<file path="src/rtl/vga_pkg.sv">
// Shared defaults for the display blocks: geometry, colour width and transparency key.
package vga_pkg;

    localparam int         PIX_W_DEF     = 12;
    localparam int         LOGO_W_DEF    = 128;
    localparam int         LOGO_H_DEF    = 128;
    localparam int         H_BITS_DEF    = 10;
    localparam int         V_BITS_DEF    = 10;
    localparam int         ADDR_W_DEF    = 14;
    localparam bit         TRANSP_EN_DEF = 1'b1;
    localparam logic [11:0] TRANSP_KEY_DEF = 12'hF0F;

    typedef enum logic [1:0] {
        SRC_BLANK = 2'd0,
        SRC_BG    = 2'd1,
        SRC_LOGO  = 2'd2
    } pix_src_e;

endpackage

</file>
<file path="src/rtl/sprite_addr_gen.sv">
// Stage 0 of the sprite pipeline: per-frame position/scale latch, logo area test
// and ROM address generation.
module sprite_addr_gen
    import vga_pkg::*;
#(
    parameter int LOGO_W = LOGO_W_DEF,
    parameter int LOGO_H = LOGO_H_DEF,
    parameter int H_BITS = H_BITS_DEF,
    parameter int V_BITS = V_BITS_DEF,
    parameter int ADDR_W = ADDR_W_DEF
) (
    input  logic              pclk,
    input  logic              rst,
    input  logic [H_BITS-1:0] h_cnt,
    input  logic [V_BITS-1:0] v_cnt,
    input  logic              valid,
    input  logic [H_BITS-1:0] pos_x,
    input  logic [V_BITS-1:0] pos_y,
    input  logic              scale2,
    output logic              in_area,
    output logic [ADDR_W-1:0] rom_addr,
    output logic              rom_en
);

    localparam int HX = H_BITS + 2;
    localparam int VX = V_BITS + 2;

    logic [H_BITS-1:0] lat_x, cur_x;
    logic [V_BITS-1:0] lat_y, cur_y;
    logic              lat_s2, cur_s2, frame_start;
    logic [HX-1:0]     h_ext, x_ext, x_end, dh, col;
    logic [VX-1:0]     v_ext, y_ext, y_end, dv, row;
    logic [ADDR_W-1:0] addr_next;

    // On the frame-start pixel itself the fresh request is used, so the whole
    // frame is drawn with one consistent position and scale.
    always_comb begin
        frame_start = (h_cnt == '0) && (v_cnt == '0);
        cur_x  = frame_start ? pos_x  : lat_x;
        cur_y  = frame_start ? pos_y  : lat_y;
        cur_s2 = frame_start ? scale2 : lat_s2;

        h_ext = HX'(h_cnt);
        x_ext = HX'(cur_x);
        x_end = x_ext + (cur_s2 ? HX'(2 * LOGO_W) : HX'(LOGO_W));
        v_ext = VX'(v_cnt);
        y_ext = VX'(cur_y);
        y_end = y_ext + (cur_s2 ? VX'(2 * LOGO_H) : VX'(LOGO_H));

        in_area = valid && (h_ext >= x_ext) && (h_ext < x_end)
                        && (v_ext >= y_ext) && (v_ext < y_end);

        dh  = h_ext - x_ext;
        dv  = v_ext - y_ext;
        col = cur_s2 ? (dh >> 1) : dh;
        row = cur_s2 ? (dv >> 1) : dv;
        addr_next = ADDR_W'(32'(row) * 32'(LOGO_W) + 32'(col));
    end

    always_ff @(posedge pclk) begin
        if (!rst) begin
            lat_x    <= '0;
            lat_y    <= '0;
            lat_s2   <= 1'b0;
            rom_addr <= '0;
            rom_en   <= 1'b0;
        end else begin
            if (frame_start) begin
                lat_x  <= pos_x;
                lat_y  <= pos_y;
                lat_s2 <= scale2;
            end
            rom_en <= in_area;
            if (in_area) begin
                rom_addr <= addr_next;
            end
        end
    end

endmodule

</file>
<file path="src/rtl/sprite_display.sv">
// Logo overlay: address generation, alignment of video/area flags with ROM data,
// and the registered output colour mux with colour-key transparency.
module sprite_display
    import vga_pkg::*;
#(
    parameter int               PIX_W      = PIX_W_DEF,
    parameter int               LOGO_W     = LOGO_W_DEF,
    parameter int               LOGO_H     = LOGO_H_DEF,
    parameter int               H_BITS     = H_BITS_DEF,
    parameter int               V_BITS     = V_BITS_DEF,
    parameter int               ADDR_W     = ADDR_W_DEF,
    parameter bit               TRANSP_EN  = TRANSP_EN_DEF,
    parameter logic [PIX_W-1:0] TRANSP_KEY = PIX_W'(TRANSP_KEY_DEF)
) (
    input  logic              pclk,
    input  logic              rst,
    input  logic [H_BITS-1:0] h_cnt,
    input  logic [V_BITS-1:0] v_cnt,
    input  logic              valid,
    input  logic [H_BITS-1:0] pos_x,
    input  logic [V_BITS-1:0] pos_y,
    input  logic              scale2,
    input  logic [PIX_W-1:0]  bg_color,
    output logic [ADDR_W-1:0] rom_addr,
    output logic              rom_en,
    input  logic [PIX_W-1:0]  rom_douta,
    output logic [PIX_W-1:0]  vga_data,
    output logic              logo_hit
);

    logic     in_area, valid_d, area_d;
    pix_src_e src;

    sprite_addr_gen #(
        .LOGO_W (LOGO_W),
        .LOGO_H (LOGO_H),
        .H_BITS (H_BITS),
        .V_BITS (V_BITS),
        .ADDR_W (ADDR_W)
    ) u_addr_gen (
        .pclk     (pclk),
        .rst      (rst),
        .h_cnt    (h_cnt),
        .v_cnt    (v_cnt),
        .valid    (valid),
        .pos_x    (pos_x),
        .pos_y    (pos_y),
        .scale2   (scale2),
        .in_area  (in_area),
        .rom_addr (rom_addr),
        .rom_en   (rom_en)
    );

    always_comb begin
        src = SRC_LOGO;
        if (!valid_d) begin
            src = SRC_BLANK;
        end else if (!area_d) begin
            src = SRC_BG;
        end else if (TRANSP_EN && (rom_douta == TRANSP_KEY)) begin
            src = SRC_BG;
        end
    end

    // valid_d/area_d line up with rom_douta, which answers the registered rom_addr.
    always_ff @(posedge pclk) begin
        if (!rst) begin
            valid_d  <= 1'b0;
            area_d   <= 1'b0;
            vga_data <= '0;
            logo_hit <= 1'b0;
        end else begin
            valid_d <= valid;
            area_d  <= in_area;
            case (src)
                SRC_BLANK: begin
                    vga_data <= '0;
                    logo_hit <= 1'b0;
                end
                SRC_BG: begin
                    vga_data <= bg_color;
                    logo_hit <= 1'b0;
                end
                default: begin
                    vga_data <= rom_douta;
                    logo_hit <= 1'b1;
                end
            endcase
        end
    end

endmodule

</file>
<file path="config.mk">
export PLATFORM = ihp-sg13g2
export DESIGN_NAME = sprite_display
export DESIGN_NICKNAME = d
export VERILOG_FILES = /design/src/rtl/vga_pkg.sv /design/src/rtl/sprite_addr_gen.sv /design/src/rtl/sprite_display.sv
export SDC_FILE = /design/constraint.sdc
export NUM_CORES = 1
export LEC_CHECK = 0
export ABC_AREA = 0
export BUFFER_PORTS_ARGS = -buffer_cell sg13g2_buf_2
export CORE_UTILIZATION = 50
export CTS_BUF_LIST = sg13g2_buf_4 sg13g2_buf_8
export DETAILED_ROUTE_END_ITERATION = 12
export PLACE_DENSITY = 0.71
export SLEW_MARGIN = 40
export SYNTH_ARGS = -nofsm -noshare
export SYNTH_HDL_FRONTEND = slang
export SYNTH_SLANG_ARGS = --single-unit
export TNS_END_PERCENT = 100
</file>
<file path="constraint.sdc">
create_clock -name pclk -period 3.2 [get_ports pclk]
set_clock_uncertainty 0.1 [all_clocks]
set_input_delay 0.32 -clock pclk [delete_from_list [all_inputs] [get_ports pclk]]
set_output_delay 0.32 -clock pclk [all_outputs]
set_load 0.01 [all_outputs]
</file>
==> flow_summary.toml, run 1 <==
[sta]
whs_ns = 0.153
min_period_ns = 3.02
finalSetupViolations = 0
period_share_pct = 94.3
rsz0062_at_grt = "no"
hold_viol = 0
drv_fanout = 0
slew_headroom_pct = 79.6
slew_viol_final = 0
finalWorstSetupSlack_ns = 0.181
tightest_slew_ns = 0.511
fmax_ghz = 0.331

[cts]
clock-sinks = 50
hold_buffers = 0
cts_buffer_depth = 2
cts_tree = "done"
clk_pin_slew_ns = 0.05
clock_latency_ns = 0.24
root_buffer = "buf_4"
cts_inserted_buffers = 9
htreeDepth = 3

[hold_path]
worstHoldEndpoint = "valid_d"
worst_hold_startpoint = "valid"
min_path_type = "in -> reg"
holdPathStages = 3

[run]
drv_cap = 0

[final_layout]
regArea_um2 = 2450
nets = 853
diodes = 0
design_area_um2 = 9560
mostFrequentLayoutCell = "buf_2"
multiInputGateArea_um2 = 5000
drive_gt1_share_pct = 18.0
area_delta_synth_final_pct = 17.9
layout_common_cells = "110 x buf_2, 60 x o21ai_1, 54 x a21oi_1"
post-route-util_pct = 60.5
filler_cell_count = 893

[worst_setup_path]
reg2reg_slack_ns = 0.58
start_kind = "input port"
path_class = "in -> reg"
r2r-end = "u_addr_gen.rom_addr[12]"
cp_max_fo = 8
worst_r2r_startpoint = "u_addr_gen.lat_x[1]"
reg2reg_depth = 15
endpoint_kind = "register"
critPathArrivalTime_ns = 3.05
crit_required_ns = 3.23

[placed_design]
hpwl_um = 16000
dpl_worst_slack_ns = -0.0794
place_area_um2 = 9340
port_buffers = 95
gp_congestion = 0.501

[logic_synthesis]
yosysWarnings = 1
yosysUniqueCellTypes = 39
yosys-top-cells-area = "dfrbpq_1 30%, o21ai_1 6.7%, a21oi_1 6.0%, xnor2_1 5.4%, nand2_1 4.7%"
synth_top_area_share_pct = 30.2
syn_area_per_cell_um2 = 13.4
synth-seq-cells = 50
seq_area_frac_synth_pct = 30.2
netlist_instances = 603
synth_largest_area_cell = "dfrbpq_1"
netlist_area_um2 = 8110

[power_and_ir_drop]
swShare_pct = 20.0
pwr_density_cell_nw_per_um2 = 135
seq_power_share_pct = 65.8
p_comb_share_pct = 13.2
switching_power_mw = 0.258
leakagePower_nw = 432
ir_drop_mv = 1.95
p_int_mw = 1.03
p_clk_share_pct = 20.9

[floorplan]
initial_core_util_pct = 51.3
fp-row-count = 33
taps = 0
dieArea_um2 = 26400
die_y_um = 162
ios = 96
coreArea_um2 = 15800
die_x_um = 162

[global_routing]
grt_pass1_wl_um = 30300
grt_use_total_pct = 9.81
grt_pass1_vias = 4763
antenna_found_initial = 0
grt-ovfl-total = 0
grt_max_degree = 9

[detailed_routing]
vias = 4916
drtIter0Drc = 353
via_per_inst = 6.23
wl_metal2_um = 10100
route.metal4.wl_um = 993
wl_per_cell_um = 24.5
dr.pass1.iters = 5
ant_nets = 0
routed_wl_um = 19300
drc_errors = 0
dr_wl_metal3_um = 8230

[outcome]
run_status = "completed"
[repair_timing]
item                       in CTS  in global routing
setup buffers                   0                  4
gates resized for setup         0                  5
setup endpoints to repair       0                 14
[routing by layer]
metal,GRT usage [%],part of all wire (%),vias to the layer above
Metal5,0,0,-
Metal2,25.4,52,2212
Metal3,15.0,43,231
Metal4,0,5.1,0
Metal1,-,-,2473
[critical path: stages]
cell	delay [ns]
buf_2	0.10
nor4_2	0.41
buf_1	0.20
nand3_1	0.18
nand3_1	0.18
o21ai_1	0.08
o21ai_1	0.10
buf_2	0.12
buf_1	0.08
a21o_1	0.15
a21oi_1	0.11
nor3_1	0.19
nor3_1	0.10
a221oi_1	0.18
nand4_1	0.17
mux2_1	0.16
and4_1	0.17
nor2_2	0.04
[state kept, by name, indices dropped and copies added, names as in the netlist]
name and cells:
u_addr_gen.rom_addr 14, valid_d 1, u_addr_gen.lat_s2 1, logo_hit 1, u_addr_gen.rom_en 1, u_addr_gen.lat_y 10, vga_data 12, u_addr_gen.lat_x 10
[power by group through the flow]
| stage | sequential [mW] | clock, mW | combinational [mW] |
|---|---|---|---|
| final | 0.847 | 0.270 | 0.170 |
| after global routing | 0.846 | 0.306 | 0.187 |
| after CTS | 0.847 | 0.279 | 0.166 |
| after detailed placement | 0.861 | 0 | 0.165 |
| after global placement | 0.861 | 0 | 0.162 |
| after floorplan | 0.862 | 0 | 0.102 |
[cells in the mapped netlist (all sizes together)]
library cell / count
o21ai: 60
a21oi: 57
nand2: 52
dfrbpq: 50
nor2: 50
buf: 43
nor3: 32
inv: 31
xnor2: 30
and2: 22
nand3: 20
nor2b: 20
mux2: 19
a221oi: 18
nor4: 15
a21o: 14
nand2b: 14
a22oi: 11
or2: 9
nand4: 7
and3: 6
and4: 6
or3: 5
nand3b: 4
or4: 3
xor2: 3
mux4: 1
tiehi: 1
[final cells by class]
cell class,count,area share [%]
multi-input cells,478,52.3
flip-flops and latches,50,25.6
repair buffers,165,14.8
tie cells,50,3.80
inverters,31,1.77
clock buffers,9,1.37
clock inverters,6,0.342
[stage by stage]
step	total power [mW]	instances	TNS [ns]
after floorplan	0.964	652	0
after global placement	1.02	770	0
after detailed placement	1.03	770	-0.363
after CTS	1.29	785	0
after global routing	1.34	789	0
final	1.29	789	0
[how the worst max path moves through the flow]
stage	cells past startpoint	slack, ns	startpoint	to
2_1_floorplan	19	0.36	h_cnt[3]	u_addr_gen.rom_addr[12]
3_3_place_gp	18	0.08	v_cnt[7]	u_addr_gen.rom_addr[12]
3_5_place_dp	19	-0.08	v_cnt[7]	u_addr_gen.rom_addr[5]
4_1_cts	19	0.18	v_cnt[7]	u_addr_gen.rom_addr[5]
5_1_grt	20	0.0003	v_cnt[7]	u_addr_gen.rom_addr[5]
6_report	18	0.18	v_cnt[0]	u_addr_gen.rom_addr[12]
[cells by family (layout without fill, tap and decap cells)]
kind of cell / count (synthesis) / count (layout) / synth area share, %
xor gates and xnor gates: 33 / 33 / 5.91
other: 1 / 50 / 0.0895
DFF: 50 / 50 / 30.2
muxes: 20 / 20 / 4.72
buffers and inverters: 74 / 211 / 8.12
and+or+nand+nor: 265 / 265 / 30.7
AOI/OAI and AO/OA: 160 / 160 / 20.2
Note: power is estimated with default switching activity, not from simulation.
==> run 2, diff against run 1 <==
CORE_UTILIZATION = 55   (was 50)
PLACE_DENSITY = 0.77   (was 0.71)
==> run 2 against run 1 <==
Effect of this change:
- cell count up 0.89%
- worst hold slack better by 0.0073 ns
- clock power is 2% lower
- die area is 7.2% lower
- sequential power about the same
- global-route usage grew 0.62 points
- routed wire length down 0.96%
- highest routed layer is now Metal5
- first-iteration DRC count increased by 8.2%
==> flow_summary.toml, run 2 (synthesis gave the netlist of run 1 again) <==
[outcome]
run_status = "completed"

[final_layout]
largest_reg_flops = 14
area_delta_synth_final_pct = 18.3
filler_cell_count = 733
nets = 860
largest-register = "u_addr_gen.rom_addr"
instances_no_fill = 796
mostFrequentLayoutCell = "buf_2"
diodes = 0
drive_gt1_share_pct = 16.7
layout_common_cells = "103 x buf_2, 68 x buf_1, 60 x o21ai_1"
top_regs = "u_addr_gen.rom_addr: 14 flops, vga_data: 12 flops"

[worst_setup_path]
cp_max_fo = 7
worst_r2r_startpoint = "u_addr_gen.lat_x[1]"
reg2reg_depth = 18
reg2reg_slack_ns = 0.57
endpoint_kind = "register"
path_class = "in -> reg"
cp-startpoint = "v_cnt[8]"
start_kind = "input port"
critPathArrivalTime_ns = 2.99
crit_required_ns = 3.22
r2r-end = "u_addr_gen.rom_addr[12]"

[detailed_routing]
drtIter0Drc = 382
route.metal4.wl_um = 980
wl_per_cell_um = 24.1
dr_wl_metal3_um = 7900
routed_wl_um = 19100
wl_metal2_um = 10300
drc_errors = 0
via_per_inst = 6.16
ant_nets = 0
vias = 4903
dr.pass1.iters = 7

[sta]
drv_fanout = 0
hold_viol = 0
slew_headroom_pct = 83.0
fmax_ghz = 0.337
finalSetupViolations = 0
period_share_pct = 92.8
min_period_ns = 2.97
tightest_slew_ns = 0.427
rsz0062_at_grt = "no"
slew_viol_final = 0
finalWorstSetupSlack_ns = 0.232

[hold_path]
holdPathStages = 3
worstHoldEndpoint = "vga_data[6]"
min_path_type = "in -> reg"
worst_hold_startpoint = "bg_color[6]"

[cts]
clk_pin_slew_ns = 0.05
cts_inserted_buffers = 9
cts_tree = "done"
root_buffer = "buf_4"
clock-sinks = 50
htreeDepth = 3
cts.repair.resized = 0
hold_buffers = 0
post-cts-setup-buffer-count = 0
cts_buffer_depth = 2
clock_latency_ns = 0.25

[placed_design]
placed_cells = 780
dpl_worst_slack_ns = -0.0619
port_buffers = 95
gp_congestion = 0.475
hpwl_um = 16100

[floorplan]
die_x_um = 156
initial_core_util_pct = 57.2
ios = 96
die_y_um = 156
coreArea_um2 = 14200
taps = 0
dieArea_um2 = 24500
fp-row-count = 31

[global_routing]
grt-ovfl-total = 0
antenna_found_initial = 0
grt_pass1_wl_um = 29900
grt_max_degree = 9
grt_pass1_vias = 4753
grt_use_total_pct = 10.4

[power_and_ir_drop]
ir_drop_mv = 2.80
leakagePower_nw = 332
pwr_density_cell_nw_per_um2 = 134

[run]
drv_cap = 0
[run 2: layout make-up]
type / count / area (µm²) / share of cell area, %
tie: 50 / 363 / 3.78
clock buffer: 9 / 131 / 1.36
timing repair buffer: 172 / 1450 / 15.1
clock inverter: 6 / 32.7 / 0.341
multi-input combinational: 478 / 4990 / 52.1
sequential: 50 / 2450 / 25.5
inverter: 31 / 169 / 1.76
[run 2: per-stage QoR]
stage / area (µm²) / power, mW / utilization, % / setup TNS (ns) / hold WS, ns
after floorplan: 8460 / 0.964 / - / 0 / 0.173
after global placement: 9420 / 1.02 / 66.4 / 0 / 0.194
after detailed placement: 9420 / 1.03 / 66.4 / -0.254 / 0.201
after CTS: 9580 / 1.29 / 67.6 / 0 / 0.146
after global routing: 9590 / 1.33 / 67.7 / 0 / 0.138
final: 9590 / 1.28 / 67.7 / 0 / 0.160
[run 2: power breakdown]
| part | internal (mW) | switching, mW | total, mW |
|---|---|---|---|
| combinational | 0.0726 | 0.0967 | 0.169 |
| sequential | 0.847 | 0.000889 | 0.848 |
| clock | 0.110 | 0.155 | 0.265 |
[run 2: worst max-delay path: stages]
cell and delay, ns:
buf_2 0.07, nor4_2 0.13, buf_2 0.12, nand4_1 0.16, buf_1 0.19, nor4_2 0.15
buf_1 0.15, nor3_1 0.08, a221oi_1 0.19, o21ai_1 0.11, a21o_2 0.17, a21oi_2 0.10
o21ai_1 0.10, nor2b_2 0.12, mux2_1 0.15, nand4_1 0.15, buf_1 0.17, buf_1 0.15
o21ai_1 0.13, a21oi_1 0.08
[run 2: how the worst max path moves through the flow]
| stage | endpoint | slack, ns | depth (start not counted) |
|---|---|---|---|
| finish | u_addr_gen.rom_addr[1] | 0.23 | 20 |
| global route | u_addr_gen.rom_addr[9] | 0.002 | 20 |
| CTS | u_addr_gen.rom_addr[1] | 0.18 | 18 |
| detailed placement | u_addr_gen.rom_addr[1] | -0.06 | 18 |
| global placement | u_addr_gen.rom_addr[12] | 0.08 | 19 |
| floorplan | u_addr_gen.rom_addr[12] | 0.36 | 19 |
[run 2: metal layers]
layer / vias up / track usage [%] / part of all wire [%]
Metal5: - / 0 / 0.021
Metal4: 2 / 0.261 / 5.1
Metal3: 200 / 15.0 / 41
Metal2: 2217 / 27.9 / 54
Metal1: 2484 / - / -
==> run 3, diff against run 2 <==
CORE_UTILIZATION = 59   (was 55)
PLACE_DENSITY = 0.82   (was 0.77)
==> run 3 against run 2 <==
Effect of this change:
- critical path depth fell by 1
- first-iteration DRC count up 17%
- worst hold slack lost 0.0062 ns
- cell count is 0.75% higher
- setup slack worse by 0.071 ns
- total power rose by 0.68%
- sequential share of layout area down 0.077 points
- register-to-register slack gained 0.02 ns
- clock-buffer cell count did not move
- non-clock buffer count increased by 6
- via count rose by 2.5%
- combinational power barely moved
- critical path type unchanged
- critical endpoint is now u_addr_gen.rom_addr[11]
==> flow_summary.toml, run 3 (synthesis gave the netlist of run 1 again) <==
[outcome]
run_status = "completed"

[final_layout]
top_regs = "u_addr_gen.rom_addr: 14 flops, vga_data: 12 flops"
area_delta_synth_final_pct = 18.6
nets = 866
instances_no_fill = 802
largest_reg_flops = 14
largest-register = "u_addr_gen.rom_addr"
layout_common_cells = "100 x buf_2, 77 x buf_1, 60 x o21ai_1"
diodes = 0
filler_cell_count = 662
mostFrequentLayoutCell = "buf_2"
drive_gt1_share_pct = 16.2

[floorplan]
dieArea_um2 = 23200
die_x_um = 152
initial_core_util_pct = 61.3
taps = 0
coreArea_um2 = 13200
die_y_um = 152
fp-row-count = 30
ios = 96

[detailed_routing]
highest_layer = "Metal4"
route.metal4.wl_um = 1380
dr.pass1.iters = 5
via_per_inst = 6.27
routed_wl_um = 19800
vias = 5026
dr_wl_metal3_um = 8750
ant_nets = 0
drc_errors = 0
drtIter0Drc = 448
wl_per_cell_um = 24.7
wl_metal2_um = 9710

[worst_setup_path]
worst_r2r_startpoint = "u_addr_gen.lat_y[0]"
crit_required_ns = 3.22
crit_chain = "buf_2 -> nor4_2 -> nand4_1 -> buf_2 -> buf_1 -> nor3_1 -> a221oi_1 -> buf_1 -> o21ai_1 -> nand3_1 -> nand3b_1 -> a22oi_1 -> or3_1 -> buf_1 -> o21ai_1 -> a22oi_1 -> xnor2_1 -> nand2_1 -> a21oi_1"
start_kind = "input port"
endpoint_kind = "register"
cp_max_fo = 7
crit_slowest_cell = "nor4_2"
reg2reg_slack_ns = 0.59
reg2reg_depth = 17
crit_buf_inv = 5
path_class = "in -> reg"
critPathArrivalTime_ns = 3.06
critPathTopFamily = "simple AND/OR/NAND/NOR gates"
critPathMostFrequentCell = "buf_1"
r2r-end = "u_addr_gen.rom_addr[5]"
slowest_delay_ns = 0.23

[cts]
root_buffer = "buf_4"
htreeDepth = 3
cts_buffer_depth = 2
clock_latency_ns = 0.25
clk_pin_slew_ns = 0.05
cts_inserted_buffers = 9
clock-sinks = 50
cts_tree = "done"

[sta]
whs_ns = 0.154
fmax_ghz = 0.329
finalSetupViolations = 0
tightest_slew_ns = 0.513
slew_viol_final = 0
slew_headroom_pct = 79.5
period_share_pct = 95.0
min_period_ns = 3.04
hold_viol = 0
drv_fanout = 0

[global_routing]
grt_max_degree = 9
grt-ovfl-total = 0
grt_use_total_pct = 11.4
grt_pass1_vias = 4862
antenna_found_initial = 0
grt_pass1_wl_um = 31200

[power_and_ir_drop]
pwr_density_cell_nw_per_um2 = 134
power_mw = 1.29
leakagePower_nw = 273
ir_drop_mv = 4.39

[placed_design]
gp_congestion = 0.551
placed_cells = 773
hpwl_um = 16400
port_buffers = 95

[hold_path]
worstHoldEndpoint = "vga_data[5]"
min_path_type = "in -> reg"
holdPathStages = 3
worst_hold_startpoint = "bg_color[5]"

[run]
drv_cap = 0
run 3: cell count changes in the layout (fill, tap and decap cells not counted):
cell	delta
buf_2	-3
buf_1	+9
buf_8	-1
buf_4	+1
run 3: worst min-delay path: cells and delay by family:
| family | cells | cell delay (ns) |
|---|---|---|
| buffers and inverters | 1 | 0.06 |
| AO/OA/AOI/OAI | 1 | 0.05 |
| AND/OR/NAND/NOR | 1 | 0.03 |
run 3: routing by layer:
layer | track usage [%] | up-vias
Metal1 | - | 2499
Metal2 | 29.1 | 2250
Metal3 | 17.6 | 277
Metal4 | 0.373 | 0
Metal5 | 0 | -
run 3: per-stage QoR:
step	TNS, ns	cell area (µm²)	worst slack (ns)	utilization (%)
detailed placement	-0.179	9340	-0.0808	70.6
global placement	-0.0129	9340	-0.0129	70.6
global route	-0.0202	9620	-0.0166	72.7
finish	0	9620	0.161	72.7
CTS	0	9500	0.185	71.9
floorplan	0	8460	0.364	-
run 3: final cells by class:
type                    instances  area, µm²  share of cell area [%]
repair buffers                178       1480                    15.4
clock inverters                 6       32.7                   0.340
clock buffers                   9        131                    1.36
tie cells                      50        363                    3.77
flip-flops and latches         50       2450                    25.5
inverters                      31        169                    1.75
multi-input cells             478       4990                    51.9
run 3: power breakdown:
part           internal [mW]  switching, mW
Combinational         0.0715         0.0993
Clock                  0.110          0.163
Sequential             0.846       0.000950
Total                   1.03          0.263
run 3: worst max path at each step:
| stage | start | to | slack (ns) | cells past startpoint |
|---|---|---|---|---|
| after floorplan | h_cnt[3] | u_addr_gen.rom_addr[12] | 0.36 | 19 |
| after global placement | h_cnt[6] | u_addr_gen.rom_addr[12] | -0.01 | 17 |
| after detailed placement | h_cnt[6] | u_addr_gen.rom_addr[12] | -0.08 | 18 |
| after CTS | h_cnt[6] | u_addr_gen.rom_addr[12] | 0.19 | 18 |
| after global routing | h_cnt[6] | u_addr_gen.rom_addr[11] | -0.02 | 18 |
| final | h_cnt[4] | u_addr_gen.rom_addr[11] | 0.16 | 19 |
run 3: repair_timing:
item                                    CTS  global route
hold buffers                              0             0
setup buffers                             0            14
resized for setup                         0             2
endpoints found under the setup margin    0            13
